File: src/rtl/sdcard_pkg.sv
// Shared constants and types for the SD-card sector loader.
package sdcard_pkg;

    typedef logic [1:0] sd_cmd_t;

    localparam sd_cmd_t SdCmdNone       = 2'd0;
    localparam sd_cmd_t SdCmdReadSector = 2'd1;
    localparam sd_cmd_t SdCmdNextByte   = 2'd2;

    localparam int unsigned SectorBytes = 512;
    localparam int unsigned WordBytes   = 4;

    typedef enum logic [2:0] {
        Idle,
        WaitCard,
        IssueRead,
        WaitAck,
        WaitRead,
        Fetch,
        Write,
        Done
    } sdcard_loader_state_e;

endpackage

File: src/rtl/byte_packer.sv
// Shifts bytes in from the top so the first byte ends up in bits [7:0] after four shifts.
module byte_packer (
    input  logic        clk_i,
    input  logic        rst_ni,
    input  logic        shift_i,
    input  logic        clear_i,
    input  logic [7:0]  byte_i,
    output logic [31:0] word_o,
    output logic        full_o
);

    logic [31:0] word_q;
    logic [2:0]  cnt_q;

    always_ff @(posedge clk_i or negedge rst_ni) begin
        if (!rst_ni) begin
            word_q <= '0;
            cnt_q  <= '0;
        end else if (clear_i) begin
            cnt_q  <= '0;
        end else if (shift_i) begin
            word_q <= {byte_i, word_q[31:8]};
            if (cnt_q != 3'd4) begin
                cnt_q <= cnt_q + 3'd1;
            end
        end
    end

    assign word_o = word_q;
    assign full_o = (cnt_q == 3'd4);

endmodule

File: src/rtl/sdcard_loader.sv
// Multi-sector copy engine: reads consecutive SD sectors through the sector buffer byte port
// and writes them to RAM as little-endian 32-bit words over a ready/valid port.
module sdcard_loader
    import sdcard_pkg::*;
#(
    parameter int unsigned CountBitWidth = 16
) (
    input  logic                     clk_i,
    input  logic                     rst_ni,
    input  logic                     start_i,
    input  logic [31:0]              sector_i,
    input  logic [CountBitWidth-1:0] count_i,
    input  logic [31:0]              dest_address_i,
    output logic                     busy_o,
    output logic                     done_o,
    output logic [1:0]               sd_cmd_o,
    output logic [31:0]              sd_sector_o,
    input  logic [7:0]               sd_data_i,
    input  logic                     sd_busy_i,
    output logic [31:0]              mem_address_o,
    output logic [31:0]              mem_data_o,
    output logic                     mem_write_o,
    input  logic                     mem_ready_i
);

    localparam logic [9:0] SectorEnd = 10'(SectorBytes);
    localparam logic [9:0] WordStep  = 10'(WordBytes);

    sdcard_loader_state_e state_q, state_d;

    logic [31:0]              sector_q, sector_d;
    logic [CountBitWidth-1:0] count_q, count_d;
    logic [31:0]              addr_q, addr_d;
    logic [9:0]               byte_cnt_q, byte_cnt_d;
    logic [2:0]               req_cnt_q, req_cnt_d;
    logic                     cap_en_q;

    sd_cmd_t sd_cmd_q, sd_cmd_d;
    logic    busy_q, busy_d;
    logic    done_q, done_d;
    logic    mem_write_q, mem_write_d;

    logic [31:0] pack_word;
    logic        pack_full;
    logic        word_accept;
    logic [9:0]  byte_cnt_inc;
    logic        sector_end;
    logic        last_sector;

    assign word_accept  = (state_q == Write) && mem_ready_i && pack_full;
    assign byte_cnt_inc = byte_cnt_q + WordStep;
    assign sector_end   = (byte_cnt_inc == SectorEnd);
    assign last_sector  = (count_q == CountBitWidth'(1));

    // State register
    always_ff @(posedge clk_i or negedge rst_ni) begin
        if (!rst_ni) begin
            state_q <= Idle;
        end else begin
            state_q <= state_d;
        end
    end

    // Next-state logic
    always_comb begin
        state_d = state_q;
        unique case (state_q)
            Idle: begin
                if (start_i) begin
                    state_d = (count_i == '0) ? Done : WaitCard;
                end
            end
            WaitCard:  if (!sd_busy_i) state_d = IssueRead;
            IssueRead: state_d = WaitAck;
            // Buffer raises busy one cycle after the read command, so skip a cycle blindly.
            WaitAck:   state_d = WaitRead;
            WaitRead:  if (!sd_busy_i) state_d = Fetch;
            Fetch:     if (req_cnt_q == 3'd4) state_d = Write;
            Write: begin
                if (word_accept) begin
                    if (!sector_end) begin
                        state_d = Fetch;
                    end else begin
                        state_d = last_sector ? Done : WaitCard;
                    end
                end
            end
            Done:      state_d = Idle;
            default:   state_d = Idle;
        endcase
    end

    // Datapath next-state
    always_comb begin
        sector_d   = sector_q;
        count_d    = count_q;
        addr_d     = addr_q;
        byte_cnt_d = byte_cnt_q;
        if (state_q == Idle && start_i) begin
            sector_d = sector_i;
            count_d  = count_i;
            addr_d   = {dest_address_i[31:2], 2'b00};
        end
        if (state_q == WaitRead && !sd_busy_i) begin
            byte_cnt_d = '0;
        end
        if (word_accept) begin
            addr_d     = addr_q + 32'd4;
            byte_cnt_d = byte_cnt_inc;
            if (sector_end) begin
                sector_d = sector_q + 32'd1;
                count_d  = count_q - CountBitWidth'(1);
            end
        end
        // Commands issued so far for the word being fetched; restarts on every Fetch entry.
        if (state_q != Fetch) begin
            req_cnt_d = '0;
        end else if (req_cnt_q != 3'd4) begin
            req_cnt_d = req_cnt_q + 3'd1;
        end else begin
            req_cnt_d = req_cnt_q;
        end
    end

    always_ff @(posedge clk_i or negedge rst_ni) begin
        if (!rst_ni) begin
            sector_q   <= '0;
            count_q    <= '0;
            addr_q     <= '0;
            byte_cnt_q <= '0;
            req_cnt_q  <= '0;
            cap_en_q   <= 1'b0;
        end else begin
            sector_q   <= sector_d;
            count_q    <= count_d;
            addr_q     <= addr_d;
            byte_cnt_q <= byte_cnt_d;
            req_cnt_q  <= req_cnt_d;
            cap_en_q   <= (sd_cmd_q == SdCmdNextByte);
        end
    end

    // Output logic, computed from the upcoming state so every output leaves a flop
    always_comb begin
        sd_cmd_d = SdCmdNone;
        if (state_d == IssueRead) begin
            sd_cmd_d = SdCmdReadSector;
        end else if (state_d == Fetch && req_cnt_d != 3'd4) begin
            sd_cmd_d = SdCmdNextByte;
        end
        busy_d      = (state_d != Idle);
        done_d      = (state_q == Done);
        mem_write_d = (state_d == Write);
    end

    always_ff @(posedge clk_i or negedge rst_ni) begin
        if (!rst_ni) begin
            sd_cmd_q    <= SdCmdNone;
            busy_q      <= 1'b0;
            done_q      <= 1'b0;
            mem_write_q <= 1'b0;
        end else begin
            sd_cmd_q    <= sd_cmd_d;
            busy_q      <= busy_d;
            done_q      <= done_d;
            mem_write_q <= mem_write_d;
        end
    end

    byte_packer u_byte_packer (
        .clk_i   (clk_i),
        .rst_ni  (rst_ni),
        .shift_i (cap_en_q),
        .clear_i (word_accept),
        .byte_i  (sd_data_i),
        .word_o  (pack_word),
        .full_o  (pack_full)
    );

    assign busy_o        = busy_q;
    assign done_o        = done_q;
    assign sd_cmd_o      = sd_cmd_q;
    assign sd_sector_o   = sector_q;
    assign mem_address_o = addr_q;
    assign mem_data_o    = pack_word;
    assign mem_write_o   = mem_write_q;

endmodule

File: config.mk
export PLATFORM = ihp-sg13g2
export DESIGN_NAME = sdcard_loader
export DESIGN_NICKNAME = d
export VERILOG_FILES = /design/src/rtl/sdcard_pkg.sv /design/src/rtl/byte_packer.sv /design/src/rtl/sdcard_loader.sv
export SDC_FILE = /design/constraint.sdc
export NUM_CORES = 1
export LEC_CHECK = 0
export BUFFER_PORTS_ARGS = -buffer_cell sg13g2_buf_2
export CAP_MARGIN = 15
export CORE_ASPECT_RATIO = 0.8
export CORE_MARGIN = 20
export CORE_UTILIZATION = 60
export CTS_BUF_LIST = sg13g2_buf_4 sg13g2_buf_8
export CTS_CLUSTER_DIAMETER = 80
export DETAILED_ROUTE_END_ITERATION = 10
export GPL_TIMING_DRIVEN = 0
export PLACE_DENSITY = 0.9
export SLEW_MARGIN = 25
export SYNTH_ARGS = -nofsm -noshare
export SYNTH_HDL_FRONTEND = slang
export SYNTH_HIERARCHICAL = 1
export SYNTH_SLANG_ARGS = --single-unit
File: constraint.sdc
create_clock -name clk_i -period 2.8 [get_ports clk_i]
set_clock_uncertainty 0.05 [all_clocks]
set_input_delay 0.28 -clock clk_i [delete_from_list [all_inputs] [get_ports clk_i]]
set_output_delay 0.28 -clock clk_i [all_outputs]
set_load 0.02 [all_outputs]
File: ihp-sg13g2_excerpts/config.mk
# From ihp-sg13g2/config.mk (excerpt)
# A value set with ?= is a default, which the design's own settings replace.
export DONT_USE_CELLS += \
sg13g2_lgcp_1 \
sg13g2_sighold \
sg13g2_slgcp_1 \
sg13g2_dfrbp_2
export CORE_MARGIN ?= 17.5
export PLACE_DENSITY ?= 0.65
export MIN_ROUTING_LAYER    ?= Metal2
export MAX_ROUTING_LAYER    ?= Metal5
File: ihp-sg13g2_excerpts/tech.lef
# From ihp-sg13g2/lef/sg13g2_tech.lef (excerpt)
LAYER Metal1
  TYPE ROUTING ;
  DIRECTION HORIZONTAL ;
  PITCH 0.42 ;
  WIDTH 0.16 ;
END Metal1
LAYER Metal2
  TYPE ROUTING ;
  DIRECTION VERTICAL ;
  PITCH 0.48 ;
  WIDTH 0.20 ;
END Metal2
LAYER Metal3
  TYPE ROUTING ;
  DIRECTION HORIZONTAL ;
  PITCH 0.42 ;
  WIDTH 0.20 ;
END Metal3
LAYER Metal4
  TYPE ROUTING ;
  DIRECTION VERTICAL ;
  PITCH 0.48 ;
  WIDTH 0.20 ;
END Metal4
LAYER Metal5
  TYPE ROUTING ;
  DIRECTION HORIZONTAL ;
  PITCH 0.42 ;
  WIDTH 0.20 ;
END Metal5
# From ihp-sg13g2/lef/sg13g2_stdcell.lef (excerpt)
SITE CoreSite
  CLASS CORE ;
  SIZE 0.48 BY 3.78 ;
END CoreSite
File: ihp-sg13g2_excerpts/setRC.tcl
# From ihp-sg13g2/setRC.tcl (excerpt)
# Resistance in kohm and capacitance in pF, per um of wire. Final timing uses extracted values instead.
set_layer_rc -layer Metal2 -resistance 2.53519E-03 -capacitance 1.69121E-04
set_layer_rc -layer Metal3 -resistance 1.54329E-03 -capacitance 1.82832E-04
set_layer_rc -layer Metal4 -resistance 6.31424E-04 -capacitance 1.66454E-04
set_layer_rc -layer Metal5 -resistance 6.84051E-04 -capacitance 8.57431E-05
set_wire_rc -signal -resistance 2.07259E-03 -capacitance 1.73072E-04
set_wire_rc -clock -resistance 2.48603E-03 -capacitance 1.44812E-04
File: ihp-sg13g2_excerpts/cells.lib
/* An excerpt, not the whole library; the values are those that the flow read. It holds, for a
   selection of cell families, the type with the most total area after synthesis of run 1. It also
   covers part of the worst setup path after synthesis of run 1. Some of that path's arcs have their
   delay table, with only the index points near the path's slews and loads. Other cells, attributes
   and tables are omitted. */
/* ihp-sg13g2/lib/sg13g2_stdcell_typ_1p20V_25C.lib */
library (sg13g2_stdcell_typ_1p20V_25C) {
  delay_model : table_lookup;
  capacitive_load_unit (1,pf);
  leakage_power_unit : "1pW";
  time_unit : "1ns";
  voltage_unit : "1V";
  input_threshold_pct_fall : 50;
  input_threshold_pct_rise : 50;
  nom_temperature : 25;
  nom_voltage : 1.2;
  output_threshold_pct_fall : 50;
  output_threshold_pct_rise : 50;
  slew_lower_threshold_pct_fall : 20;
  slew_lower_threshold_pct_rise : 20;
  slew_upper_threshold_pct_fall : 80;
  slew_upper_threshold_pct_rise : 80;
  operating_conditions (sg13g2_stdcell_typ_1p20V_25C) {
    process : 1;
    temperature : 25;
    voltage : 1.2;
  }
  lu_table_template (TIMING_DELAY_7x7ds1) {
    variable_1 : input_net_transition;
    variable_2 : total_output_net_capacitance;
  }
  cell (sg13g2_buf_1) {
    area : 7.2576;
    pin (X) {
      direction : "output";
      function : "A";
      timing () {
        related_pin : "A";
        timing_sense : positive_unate;
        timing_type : combinational;
        cell_fall (TIMING_DELAY_7x7ds1) {
          index_1 ("0.0186, 0.0966, 0.174");
          index_2 ("0.001, 0.0234, 0.039");
          values ( \
            "0.0526983, 0.107891, 0.142774", \
            "0.0854813, 0.142136, 0.177085", \
            "0.105421, 0.163464, 0.198522" \
          );
        }
      }
    }
    pin (A) {
      direction : "input";
      capacitance : 0.00226339;
    }
  }
  cell (sg13g2_dfrbpq_1) {
    area : 48.9888;
    cell_leakage_power : 510.516;
    pin (Q) {
      direction : "output";
      function : "IQ";
      timing () {
        related_pin : "CLK";
        timing_sense : non_unate;
        timing_type : rising_edge;
        cell_fall (TIMING_DELAY_7x7ds1) {
          index_1 ("0.0186, 0.0966, 0.174");
          index_2 ("0.001, 0.0234");
          values ( \
            "0.154285, 0.209118", \
            "0.191894, 0.246853", \
            "0.217177, 0.272107" \
          );
        }
      }
    }
    pin (CLK) {
      direction : "input";
      capacitance : 0.00276968;
    }
    pin (D) {
      direction : "input";
      capacitance : 0.00141962;
    }
    pin (RESET_B) {
      direction : "input";
      capacitance : 0.00508666;
    }
    ff (IQ,IQN) {
      clear : "RESET_B'";
      clocked_on : "CLK";
      next_state : "D";
    }
  }
  cell (sg13g2_mux2_1) {
    area : 18.144;
    cell_leakage_power : 246.339;
    pin (X) {
      direction : "output";
      function : "(!S*A0)+(S*A1)";
    }
    pin (A0) {
      direction : "input";
      capacitance : 0.00278055;
    }
    pin (A1) {
      direction : "input";
      capacitance : 0.00288461;
    }
    pin (S) {
      direction : "input";
      capacitance : 0.00505031;
    }
  }
  cell (sg13g2_nand2b_1) {
    area : 9.072;
    pin (Y) {
      direction : "output";
      function : "!(!A_N*B)";
      timing () {
        related_pin : "A_N";
        timing_sense : positive_unate;
        timing_type : combinational;
        cell_fall (TIMING_DELAY_7x7ds1) {
          index_1 ("0.0186, 0.0966");
          index_2 ("0.001, 0.0234, 0.039");
          values ( \
            "0.0626503, 0.158686, 0.222765", \
            "0.0948581, 0.191487, 0.25572" \
          );
        }
      }
    }
    pin (A_N) {
      direction : "input";
      capacitance : 0.00224218;
    }
    pin (B) {
      direction : "input";
      capacitance : 0.00302537;
    }
  }
  cell (sg13g2_nand3_1) {
    area : 9.072;
    cell_leakage_power : 87.1848;
    pin (Y) {
      direction : "output";
      function : "!(A*B*C)";
    }
    pin (A) {
      direction : "input";
      capacitance : 0.00287977;
    }
    pin (B) {
      direction : "input";
      capacitance : 0.00300949;
    }
    pin (C) {
      direction : "input";
      capacitance : 0.00297917;
    }
  }
  cell (sg13g2_nor2_1) {
    area : 7.2576;
    cell_leakage_power : 82.9235;
    pin (Y) {
      direction : "output";
      function : "!(A+B)";
    }
    pin (A) {
      direction : "input";
      capacitance : 0.00304068;
    }
    pin (B) {
      direction : "input";
      capacitance : 0.00291906;
    }
  }
  cell (sg13g2_nor4_2) {
    area : 21.7728;
    pin (Y) {
      direction : "output";
      function : "!(A+B+C+D)";
      timing () {
        related_pin : "C";
        timing_sense : negative_unate;
        timing_type : combinational;
        cell_rise (TIMING_DELAY_7x7ds1) {
          index_1 ("0.0186, 0.0966, 0.174");
          index_2 ("0.001, 0.0468, 0.078");
          values ( \
            "0.0914896, 0.366506, 0.550948", \
            "0.115165, 0.392629, 0.577629", \
            "0.13108, 0.416917, 0.602156" \
          );
        }
      }
    }
    pin (A) {
      direction : "input";
      capacitance : 0.00575888;
    }
    pin (B) {
      direction : "input";
      capacitance : 0.00571716;
    }
    pin (C) {
      direction : "input";
      capacitance : 0.00567206;
    }
    pin (D) {
      direction : "input";
      capacitance : 0.00553397;
    }
  }
  cell (sg13g2_o21ai_1) {
    area : 9.072;
    cell_leakage_power : 126.64;
    pin (Y) {
      direction : "output";
      function : "!((A1+A2)*B1)";
      timing () {
        related_pin : "A2";
        timing_sense : negative_unate;
        timing_type : combinational;
        cell_rise (TIMING_DELAY_7x7ds1) {
          index_1 ("0.0186, 0.0966, 0.174");
          index_2 ("0.001, 0.0234, 0.039");
          values ( \
            "0.0584838, 0.216364, 0.323736", \
            "0.0878974, 0.251992, 0.359716", \
            "0.108542, 0.286795, 0.394957" \
          );
        }
      }
    }
    pin (A1) {
      direction : "input";
      capacitance : 0.00337155;
    }
    pin (A2) {
      direction : "input";
      capacitance : 0.0033406;
    }
    pin (B1) {
      direction : "input";
      capacitance : 0.00320963;
    }
  }
  cell (sg13g2_or2_1) {
    area : 9.072;
    pin (X) {
      direction : "output";
      function : "(A+B)";
      timing () {
        related_pin : "B";
        timing_sense : positive_unate;
        timing_type : combinational;
        cell_fall (TIMING_DELAY_7x7ds1) {
          index_1 ("0.0966, 0.174");
          index_2 ("0.001, 0.0234, 0.039");
          values ( \
            "0.117977, 0.183621, 0.219802", \
            "0.140645, 0.207804, 0.244218" \
          );
        }
      }
    }
    pin (A) {
      direction : "input";
      capacitance : 0.00246875;
    }
    pin (B) {
      direction : "input";
      capacitance : 0.00229712;
    }
  }
}
# Use of the excerpt's cells after synthesis of run 1
[synth_cells_by_type]
columns = ["lib_cell", "n", "total_area_um2"]
rows = [
  ["dfrbpq_1", 133, 6515.5],
  ["mux2_1", 37, 671.3],
  ["o21ai_1", 71, 644.1],
  ["nand3_1", 53, 480.8],
  ["nor2_1", 59, 428.2],
  ["buf_1", 28, 203.2],
  ["nor4_2", 5, 108.9],
  ["nand2b_1", 8, 72.6],
  ["or2_1", 4, 36.3],
  ["other types (29)", 376, 3762.3],
  ["all cells", 774, 12923.3],
]

# Worst setup path after synthesis of run 1, arc by arc
# OpenSTA, ideal clock, no wires.
[synth_launch]
path_type = "register to register"
launch_clock_arrival_ns = 0.0000
[synth_path_arcs]
columns = ["lib_cell", "pins", "edge_in_out", "input_transition_ns", "fanout", "output_load_pF", "cell_delay_ns"]
rows = [
  ["dfrbpq_1", "CLK -> Q", "rise -> fall", 0.0000, 3, 0.0108, 0.1693],
  ["nand2b_1", "A_N -> Y", "fall -> fall", 0.0426, 2, 0.0057, 0.0928],
  ["nor2_1", "B -> Y", "fall -> rise", 0.0501, 2, 0.0062, 0.0768],
  ["nand3_1", "B -> Y", "rise -> fall", 0.0747, 4, 0.0105, 0.1323],
  ["or2_1", "B -> X", "fall -> fall", 0.1136, 1, 0.0022, 0.1266],
  ["buf_1", "A -> X", "fall -> fall", 0.0279, 2, 0.0091, 0.0767],
  ["buf_4", "A -> X", "fall -> fall", 0.0383, 10, 0.0297, 0.0918],
  ["nor4_2", "C -> Y", "fall -> rise", 0.0378, 4, 0.0136, 0.1729],
  ["buf_2", "A -> X", "rise -> rise", 0.1820, 10, 0.0332, 0.1708],
  ["mux2_1", "S -> X", "rise -> fall", 0.0812, 1, 0.0032, 0.1718],
  ["o21ai_1", "A2 -> Y", "fall -> rise", 0.0373, 1, 0.0014, 0.0684],
]
[synth_path_end]
t_arrival_ns = 1.3502
required_time_ns = 2.6232
path_slack_ns = 1.2731

==> results of run 1 <==
[worst min-delay path by stage]
stage / startpoint / endpoint / slack, ns / cells past startpoint
after global placement: sd_cmd_o[0]$_DFF_PN0_ / cap_en_q$_DFF_PN0_ / 0.19 / 1
after global routing: sd_busy_i / sd_cmd_o[0]$_DFF_PN0_ / 0.07 / 2
final: sd_busy_i / sd_cmd_o[0]$_DFF_PN0_ / 0.09 / 2
after CTS: sd_busy_i / sd_cmd_o[0]$_DFF_PN0_ / 0.07 / 2
after detailed placement: sd_cmd_o[0]$_DFF_PN0_ / cap_en_q$_DFF_PN0_ / 0.20 / 1
after floorplan: count_q[11]$_DFFE_PN0P_ / count_q[11]$_DFFE_PN0P_ / 0.22 / 2
[worst max-delay path: cells and delay by family (launching register included)]
| kind | cells | cell delay, ns |
|---|---|---|
| AND/OR/NAND/NOR | 5 | 0.66 |
| buffers and inverters | 9 | 1.27 |
| multiplexers | 1 | 0.20 |
| flip-flops | 1 | 0.19 |
[metal layers]
layer	wire length [um]	vias up	share of wire	track usage
Metal1	-	3459	-	-
Metal2	16710	3436	0.47	0.3169
Metal3	16710	391	0.47	0.2233
Metal4	2097	10	0.059	0.005067
Metal5	79	-	0.0022	0
[where the power goes]
| part | switching [uW] | internal (uW) | total (uW) |
|---|---|---|---|
| combinational | 1300 | 1120 | 2420 |
| clock | 635 | 1280 | 1920 |
| sequential | 535 | 3740 | 4270 |
| total | 2470 | 6140 | 8600 |
[sequential cells by signal, indices dropped and copies added, names as in the netlist, 2 cells and up]
signal                count
state_q                   3
sd_sector_o              32
count_q                  16
u_byte_packer/word_o     32
byte_cnt_q                8
sd_cmd_o                  2
req_cnt_q                 3
u_byte_packer/cnt_q       3
mem_address_o            30
[logic make-up (layout without fill, tap and decap cells)]
kind of cell | after synthesis | after routing
AND/OR/NAND/NOR | 328 | 328
AO/OA/AOI/OAI | 160 | 160
flip-flops | 133 | 133
buffers and inverters | 107 | 406
multiplexers | 39 | 39
XOR/XNOR | 6 | 6
other | 1 | 2
[final cells by class]
| type | instances | area, sq um |
|---|---|---|
| repair buffers | 245 | 2121 |
| fillers | 829 | 4801 |
| clock buffers | 49 | 1156 |
| plain buffers | 54 | 653.2 |
| multi-input cells | 533 | 5458 |
| flip-flops and latches | 133 | 6516 |
| tie cells | 2 | 14.52 |
| inverters | 53 | 290.3 |
| clock inverters | 5 | 27.22 |
[per-stage QoR]
stage	cells	util	cell area (sq um)	worst slack, ns
2_1_floorplan	775	-	12930	1.273
5_1_grt	1074	0.7718	16240	0.1347
6_report	1074	0.7718	16240	0.2855
3_3_place_gp	964	0.6962	14650	0.5985
4_1_cts	1074	0.7718	16240	0.3044
3_5_place_dp	1020	0.7155	15050	0.3431
[cell usage in the layout, fill, tap and decap left out, types with 3 or more instances in the layout]
master,n
buf_2,201
xnor2_1,3
nand4_1,15
or2_1,4
inv_1,57
xor2_1,3
nor4_1,18
a22oi_1,19
and3_1,9
buf_8,54
or4_1,5
nand2_1,61
buf_4,6
mux2_1,37
and2_1,15
nand3b_1,6
buf_1,84
nor2b_1,9
nand3_1,53
nor4_2,5
a221oi_1,17
dfrbpq_1,133
o21ai_1,71
nand2b_1,8
a21oi_1,41
nor2_1,59
and4_1,10
nor3_1,45
buf_16,3
a21o_1,12
==> metrics.md, run 1 <==
| Metric | Value |
|---|---|
| Clock sink count | `133` |
| Critical Path Start Type | `flop` |
| Post-synthesis sequential area ratio | `0.5042` |
| Die area | `0.03495 sq mm` |
| Worst-Skew Late Latency | `0.30 ns` |
| Min cycle time layout | `2.514 ns` |
| Core Area | `0.02104 sq mm` |
| Max stage delay on crit path | `0.21 ns` |
| Largest family of logic cells by synthesized area | `simple AND/OR/NAND/NOR gates` |
| Initial Util | `0.6144` |
| Area grow syn2layout | `25.62%` |
| Final Setup Violations | `0` |
| Iter 0 DRT Violations | `565` |
| Max-fanout violation count | `1` |
| H-tree depth | `5` |
| Post-Syn Area per Cell | `16.70 sq um` |
| Largest net degree at the start of global routing | `17` |
| CP Class | `reg -> reg` |
| Status | `complete, but fails checks` |
| Routed WL | `35.59 mm` |
| CTS Buf Count | `49` |
| Yosys top cell area share | `0.5042` |
| Reg2reg start | `u_byte_packer/cnt_q[1]$_DFFE_PN0P_` |
| Pwr Total | `8604 uW` |
| Leakage | `0.4373 uW` |
| FF-to-FF setup slack | `0.29 ns` |
| Post-synthesis simple-gate area fraction | `0.2350` |
| Final Hold Fails | `0` |
| Die width | `204.1 um` |
| R2R depth | `15` |
| Setup TNS | `0 ns` |
| Vias/cell | `6.793` |
| Critical Path End | `u_byte_packer/word_o[15]$_DFFE_PN0P_` |
| Slew margin rel. | `0.8555` |
| Hold_ws | `0.09039 ns` |
| # resized after CTS | `0` |
| Synthesized area | `0.01292 sq mm` |
| Via count | `7,296` |
| ANT nets after route | `0` |
| Drt wl/cell | `33.14 um` |
| Final Cycle Share | `0.8980` |
| N_diodes | `0` |
| MaxCap Viol Count | `0` |
| Failing checks | `fanout limit` |
| Post-synth top area cell | `dfrbpq_1` |
| Site Rows | `34` |
| Mux cell area share after synthesis | `0.05504` |
| Slew @ Worst Pin | `0.3622 ns` |
| CP max stage cell | `buf_1` |
| Die H | `171.3 um` |
| Worst Hold Class | `in -> reg` |
| YS warnings | `4` |
| CP endpoint kind | `flop` |
| Max-slew violations | `0` |
| Synth Flop Type | `dfrbpq_1` |
| Synth unique cells | `38` |
| Total GRT Usage | `0.1333` |
| Critical Path Most Common Cell | `buf_1` |
| Pwr Density | `530.0 mW/mm^2` |
| Share of cells above drive strength 1 | `0.2579` |
| Post-synth top cells | `133 x dfrbpq_1, 71 x o21ai_1, 61 x nand2_1, 59 x nor2_1, 53 x nand3_1` |
| Drc violations | `0` |
| Compound-cell area share of the yosys netlist | `0.1255` |
| Tap Count | `0` |
| Clock-pin slew on the worst setup and hold paths | `0.02 ns` |
| Synthesized netlist cell count | `774` |
| CTS max path bufs | `3` |
| Xor/xnor share of the synthesized area | `0.006739` |
| Most common cell in the netlist | `dfrbpq_1` |
| DP HPWL | `27.74 mm` |
| RR Endpoint | `u_byte_packer/word_o[15]$_DFFE_PN0P_` |
| Crit-path cells | `nand2b_1 -> nor2_1 -> nand3_1 -> or2_1 -> buf_1 -> inv_2 -> buf_1 -> buf_1 -> buf_1 -> buf_1 -> nor2b_2 -> buf_8 -> buf_16 -> buf_1 -> mux2_1` |
| RSZ-0062 raised after global routing | `false` |
| Ports | `194` |
| NumNets Final | `1,164` |
| First-pass GRT wire length | `52.84 mm` |
| Critical Path RT | `2.92 ns` |
| CTS Hold Bufs | `0` |
| FMAX | `397.7 MHz` |
| PortBufs | `189` |
| Worst Path Max Fanout | `8` |
| DR pass1 iterations | `5` |
| Area contributors post-synth | `dfrbpq_1 50%, mux2_1 5.2%, o21ai_1 5.0%, nand3_1 3.7%, nand2_1 3.4%` |
| CP arrival | `2.64 ns` |
| Placer Congestion | `0.5851` |
| Critical path startpoint | `u_byte_packer/cnt_q[1]$_DFFE_PN0P_` |
| Post-CTS setup buffers | `0` |
| Yosys reg bits | `133` |
| Peak VDD IR | `0.01107 V` |
| Clock root buffer | `buf_8` |
| CTS tree | `done` |
| Vias in the first global route | `7,091` |
| Antenna violations before repair | `0` |
| Grt ovf | `0` |
Power figures use the tool's default switching activity.
==> run 2: changes to the inputs <==
Settings changed: ABC_AREA set to 1, CORE_MARGIN 20 to 22.
==> metrics.md, run 2 <==
| Metric | Value |
|---|---|
| Clock root buffer | `buf_8` |
| Peak VDD IR | `0.006861 V (-38%)` |
| Initial Util | `0.6112 (-0.003210)` |
| N_diodes | `0 (unchanged)` |
| PortBufs | `189 (unchanged)` |
| Clock-pin slew on the worst setup and hold paths | `0.03 ns (about the same)` |
| Die width | `207.4 um (+1.6%)` |
| Metal2 wire length | `16.94 mm (+1.4%)` |
| Synthesized netlist cell count | `870 (+12%)` |
| Total GRT Usage | `0.1247 (-0.008561)` |
| Yosys reg bits | `133 (unchanged)` |
| Min cycle time layout | `2.771 ns (+0.2568 ns)` |
| Area contributors post-synth | `dfrbpq_1 51%, nand2_1 7.2%, o21ai_1 6.9%, inv_1 5.6%, nand3_1 4.7%` |
| Pwr Density | `531.3 mW/mm^2 (+0.25%)` |
| Site Rows | `34 (unchanged)` |
| Clock sink count | `133 (unchanged)` |
| Final Cycle Share | `0.9897 (+0.09171)` |
| Drc violations | `0 (unchanged)` |
| Yosys top cell area share | `0.5083 (+0.004150)` |
| Status | `complete, but fails checks` |
| Worst-Skew Late Latency | `0.31 ns (about the same)` |
| Failing checks | `fanout limit` |
| Post-Syn Area per Cell | `14.73 sq um (-12%)` |
| Post-synth top cells | `133 x dfrbpq_1, 131 x inv_1, 128 x nand2_1, 98 x o21ai_1, 71 x nor2_1` |
| CP endpoint kind | `flop` |
| Worst Path Max Fanout | `3 (-5)` |
| Synth unique cells | `32 (-16%)` |
| Core Area | `0.02097 sq mm (-0.29%)` |
| Critical Path RT | `2.91 ns (about the same)` |
| CTS tree | `done` |
| Max-fanout violation count | `1 (unchanged)` |
| Post-synth top area cell | `dfrbpq_1` |
| Via count | `7,452 (+2.1%)` |
| Iter 0 DRT Violations | `585 (+3.5%)` |
| Critical Path Start Type | `flop` |
| CP Class | `reg -> reg` |
| H-tree depth | `5 (unchanged)` |
| Antenna violations before repair | `0 (unchanged)` |
| Die area | `0.03624 sq mm (+3.7%)` |
| CTS Hold Bufs | `0 (unchanged)` |
| Ports | `194 (unchanged)` |
| CP arrival | `2.89 ns (+0.25 ns)` |
| YS warnings | `4 (unchanged)` |
| Slew margin rel. | `0.8382 (-0.01733)` |
| Tap Count | `0 (unchanged)` |
| Layout Utilization | `0.7857 (+0.01395)` |
| Slew @ Worst Pin | `0.4057 ns (+0.04344 ns)` |
| Synthesized area | `0.01282 sq mm (-0.81%)` |
| ANT nets after route | `0 (unchanged)` |
| Largest net degree at the start of global routing | `17 (unchanged)` |
| Share of cells above drive strength 1 | `0.2350 (-0.02296)` |
| CTS Buf Count | `49 (unchanged)` |
| Post-synthesis sequential area ratio | `0.5083 (+0.004150)` |
| Grt ovf | `0 (unchanged)` |
| Synth Flop Type | `dfrbpq_1` |
| FMAX | `360.8 MHz (-9.3%)` |
| Placer Congestion | `0.5677 (-3.0%)` |
| MaxCap Viol Count | `0 (unchanged)` |
| RSZ-0062 raised after global routing | `true` |
| Final Setup Violations | `0 (unchanged)` |
| Vias/cell | `6.143 (-9.6%)` |
| Commonest non-fill, non-tap cells in the layout | `197 x buf_2, 136 x inv_1, 131 x dfrbpq_1, 128 x nand2_1, 117 x buf_1` |
| DP HPWL | `25.42 mm (-8.3%)` |
| Max-slew violations | `0 (unchanged)` |
| Vias in the first global route | `7,216 (+1.8%)` |
| Drt wl/cell | `28.76 um (-13%)` |
| Final Hold Fails | `0 (unchanged)` |
| Leakage | `0.4136 uW (-5.4%)` |
| Die H | `174.7 um (+2.0%)` |
| Routed WL | `34.89 mm (-2.0%)` |
| Wire length on Metal4 | `2.507 mm (+20%)` |
| Dpl cell area | `0.01494 sq mm (-0.75%)` |
| Most common cell after layout, fill and taps aside | `buf_2` |
| First-pass GRT wire length | `51.88 mm (-1.8%)` |
| Metal3 wire length | `15.38 mm (-7.9%)` |
| Worst Hold Class | `in -> reg` |
| NumNets Final | `1,303 (+12%)` |
| CTS max path bufs | `3 (unchanged)` |
| Area grow syn2layout | `28.56%` |
| Most common cell in the netlist | `dfrbpq_1` |
| DR pass1 iterations | `5 (unchanged)` |
| Design area | `0.01648 sq mm (+1.5%)` |
[run 2: cell count changes after synthesis, moves of 12 or more]
cell	before	now
a21oi_1	41	53
nor3_1	45	17
inv_1	52	131
o21ai_1	71	98
a221oi_1	17	1
xnor2_1	3	24
nand2_1	61	128
mux2_1	37	0
and2_1	15	3
nor2_1	59	71
nand3_1	53	67
[run 2: path summary, 6_finish.rpt]
kind,start,endpoint,slack (ns),cells after the start
max in group asynchronous,rst_ni,sd_sector_o[12]$_DFFE_PN0P_,1.63,5
min in group asynchronous,rst_ni,u_byte_packer/word_o[3]$_DFFE_PN0P_,0.45,3
setup reg to reg,mem_address_o[3]$_DFFE_PN0P_,mem_address_o[22]$_DFFE_PN0P_,0.03,23
hold reg to reg,sd_cmd_o[0]$_DFF_PN0_,cap_en_q$_DFF_PN0_,0.21,1
hold / removal,sd_busy_i,sd_cmd_o[0]$_DFF_PN0_,0.09,2
setup / recovery,mem_address_o[3]$_DFFE_PN0P_,mem_address_o[22]$_DFFE_PN0P_,0.03,23
[run 2: final cells by class]
cell class / count / area [sq um]
Buffer: 36 / 430.0
Sequential cell: 133 / 6519
Timing Repair Buffer: 288 / 2446
Fill cell: 828 / 4494
Tie cell: 2 / 14.52
Inverter: 133 / 731.2
Clock inverter: 5 / 27.22
Multi-Input combinational cell: 567 / 5157
Clock buffer: 49 / 1156
[run 2: report_power, final]
part / switching (uW) / internal (uW)
Combinational: 1610 / 1020
Sequential: 453 / 3740
Clock: 653 / 1280
[run 2: timing repair]
action / CTS / global route
gates cloned: 0 / 0
pin swaps: 10 / 20
setup buffers: 13 / 31
setup endpoints to repair: 13 / 29
resized for setup: 0 / 7
[run 2: routing by layer]
metal	part of all wire	track usage	vias up
Metal1	-	-	3629
Metal2	0.49	0.3043	3433
Metal3	0.44	0.1978	386
Metal4	0.072	0.008037	4
Metal5	0.0015	0.0005836	-
[run 2: critical path, cell delays in order (launching register included)]
cell and delay [ns]:
dfrbpq_2 0.20, nand2_2 0.08, nor3_2 0.14, nand4_1 0.11, buf_2 0.12, nor3_2 0.15
nand4_1 0.20, nor3_2 0.18, nand4_1 0.12, buf_2 0.12, nor3_2 0.11, buf_1 0.10
buf_1 0.07, buf_1 0.08, buf_1 0.08, buf_1 0.07, buf_1 0.08, buf_1 0.07
buf_1 0.08, inv_1 0.05, nor2_1 0.12, xnor2_1 0.12, o21ai_1 0.08, o21ai_1 0.05
[run 2: cells by family after synthesis]
family / Yosys count / share of synthesized area
XOR/XNOR: 25 / 0.02831
other: 1 / 0.0005662
AO/OA/AOI/OAI: 186 / 0.1379
buffers and inverters: 169 / 0.09059
AND/OR/NAND/NOR: 356 / 0.2343
flip-flops: 133 / 0.5083
[run 2: per-stage QoR]
step | setup TNS [ns] | hold slack (ns) | power, uW | setup WS [ns] | std cells
6_report | 0 | 0.08797 | 8756 | 0.02874 | 1213
3_3_place_gp | -1.181 | 0.2127 | 6556 | -0.2435 | 1060
2_1_floorplan | 0 | 0.1994 | 5646 | 0.1925 | 871
3_5_place_dp | -2.313 | 0.2117 | 6724 | -0.4002 | 1115
5_1_grt | -0.9359 | 0.05627 | 9160 | -0.1515 | 1213
4_1_cts | 0 | 0.07315 | 8695 | 0.03204 | 1182
==> run 3: changes to the inputs <==
Settings changed: ABC_AREA 1 to unset.
==> metrics.md, run 3 (synthesis gave the netlist of run 1 again) <==
| Metric | Value |
|---|---|
| Max-fanout violation count | `1 (unchanged)` |
| DR pass1 iterations | `5 (unchanged)` |
| Final std cells w/o fill | `1,075 (-11%)` |
| # resized after CTS | `0 (unchanged)` |
| Commonest non-fill, non-tap cells in the layout | `201 x buf_2, 133 x dfrbpq_1, 85 x buf_1, 71 x o21ai_1, 61 x nand2_1` |
| Total GRT Usage | `0.1292 (+0.004414)` |
| Core Area | `0.02104 sq mm (+0.29%)` |
| Most common cell after layout, fill and taps aside | `buf_2` |
| Slew @ Worst Pin | `0.3588 ns (-0.04690 ns)` |
| RSZ-0062 raised after global routing | `false` |
| Via count | `7,319 (-1.8%)` |
| Clock root buffer | `buf_8` |
| Tap Count | `0 (unchanged)` |
| Grt ovf | `0 (unchanged)` |
| N_diodes | `0 (unchanged)` |
| Share of cells above drive strength 1 | `0.2577 (+0.02272)` |
| Area grow syn2layout | `25.68%` |
| Final Setup Violations | `0 (unchanged)` |
| CTS Buf Count | `49 (unchanged)` |
| Ports | `194 (unchanged)` |
| Die H | `175.3 um (+0.31%)` |
| First-pass GRT wire length | `52.98 mm (+2.1%)` |
| H-tree depth | `5 (unchanged)` |
| Drt wl/cell | `33.62 um (+17%)` |
| Post-CTS setup buffers | `0 (-13)` |
| Die width | `208.1 um (+0.32%)` |
| Worst Slack Setup Final | `0.3263 ns (+0.2975 ns)` |
| Critical Path Start Type | `flop` |
| NumNets Final | `1,165 (-11%)` |
| Antenna violations before repair | `0 (unchanged)` |
| CTS max path bufs | `3 (unchanged)` |
| Peak VDD IR | `0.01107 V (+61%)` |
| CTS Hold Bufs | `0 (unchanged)` |
| Status | `complete, but fails checks` |
| Failing checks | `fanout limit` |
| PortBufs | `189 (unchanged)` |
| Placed cell count | `1,021 (-8.4%)` |
| CP Class | `reg -> reg` |
| Worst Hold Class | `in -> reg` |
| MaxCap Viol Count | `0 (unchanged)` |
| ANT nets after route | `0 (unchanged)` |
| Final Cycle Share | `0.8835 (-0.1063)` |
| Die area | `0.03647 sq mm (+0.63%)` |
| Iter 0 DRT Violations | `560 (-4.3%)` |
| CTS tree | `done` |
| Worst-Skew Late Latency | `0.30 ns (about the same)` |
| Slew margin rel. | `0.8569 (+0.01871)` |
| Critical Path RT | `2.92 ns (about the same)` |
| Initial Util | `0.6144 (+0.003210)` |
| Setup TNS | `0 ns (unchanged)` |
| Placer Congestion | `0.5747 (+1.2%)` |
| Min cycle time layout | `2.474 ns (-0.2975 ns)` |
| Dpl ws | `0.3682 ns (+0.7685 ns)` |
| Leakage | `0.4303 uW (+4.0%)` |
| Pwr Density | `529.2 mW/mm^2 (-0.40%)` |
| Max-slew violations | `0 (unchanged)` |
| FMAX | `404.2 MHz (+12%)` |
| Vias/cell | `6.808 (+11%)` |
| Drc violations | `0 (unchanged)` |
| Routed WL | `36.14 mm (+3.6%)` |
| Site Rows | `34 (unchanged)` |
| CP endpoint kind | `flop` |
| Clock-pin slew on the worst setup and hold paths | `0.03 ns (about the same)` |
| Final Hold Fails | `0 (unchanged)` |
| DP HPWL | `27.95 mm (+9.9%)` |
| Largest net degree at the start of global routing | `17 (unchanged)` |
| Clock sink count | `133 (unchanged)` |
| Vias in the first global route | `7,144 (-1.0%)` |
| Worst Path Max Fanout | `8 (+5)` |
| CP arrival | `2.60 ns (-0.29 ns)` |
| Layout Utilization | `0.7721 (-0.01360)` |
## run 3: cell count changes in the layout (fill, tap and decap cells not counted), moves of 14 or more
cell	previous run	this run
xnor2_1	24	3
inv_1	136	57
o21ai_1	98	71
nor3_1	15	45
buf_1	117	85
a221oi_1	1	17
mux2_1	0	37
nand2_1	128	61
nand3_1	67	53
## run 3: critical path: stages, from the launching register on
cell and delay, ns:
dfrbpq_1 0.19, nand2b_1 0.12, nor2_1 0.12, nand3_1 0.19, or2_1 0.15, buf_1 0.08
inv_2 0.05, buf_1 0.18, buf_1 0.11, buf_1 0.18, buf_1 0.22, nor2b_2 0.09
buf_8 0.11, buf_16 0.08, buf_1 0.22, mux2_1 0.19
## run 3: final cells by class
type                            count  area, sq um
Multi-Input combinational cell    533         5458
Timing Repair Buffer              246         2128
Tie cell                            2        14.52
Clock buffer                       49         1156
Fill cell                         850         4794
Inverter                           53        290.3
Sequential cell                   133         6516
Buffer                             54        653.2
Clock inverter                      5        27.22
## run 3: path summary, 6_finish.rpt
path,startpoint,to,slack (ns),cells past startpoint
max,u_byte_packer/cnt_q[1]$_DFFE_PN0P_,u_byte_packer/word_o[30]$_DFFE_PN0P_,0.33,15
min,sd_busy_i,sd_cmd_o[0]$_DFF_PN0_,0.09,2
max reg2reg,u_byte_packer/cnt_q[1]$_DFFE_PN0P_,u_byte_packer/word_o[30]$_DFFE_PN0P_,0.33,15
min reg2reg,sd_cmd_o[0]$_DFF_PN0_,cap_en_q$_DFF_PN0_,0.20,1
max in group asynchronous,rst_ni,req_cnt_q[1]$_DFF_PN0_,1.59,5
min in group asynchronous,rst_ni,u_byte_packer/word_o[5]$_DFFE_PN0P_,0.28,2
## run 3: per-layer routing
metal	global-route usage	vias to the layer above	wire length, um
Metal1	-	3465	-
Metal2	0.3106	3421	17190
Metal3	0.2098	413	16310
Metal4	0.005076	20	2410
Metal5	0.001645	-	228
## run 3: power breakdown
part           internal, uW  switching, uW
registers              3740            527
clock network          1280            633
logic                  1120           1300
total                  6140           2460
## run 3: stage by stage
stage	hold slack, ns	power [uW]	area, sq um
after global placement	0.1794	6497	14650
final	0.09126	8595	16240
after detailed placement	0.1877	6645	15060
after global routing	0.06725	8918	16240
after floorplan	0.2204	5611	12930
after CTS	0.06840	8577	16240
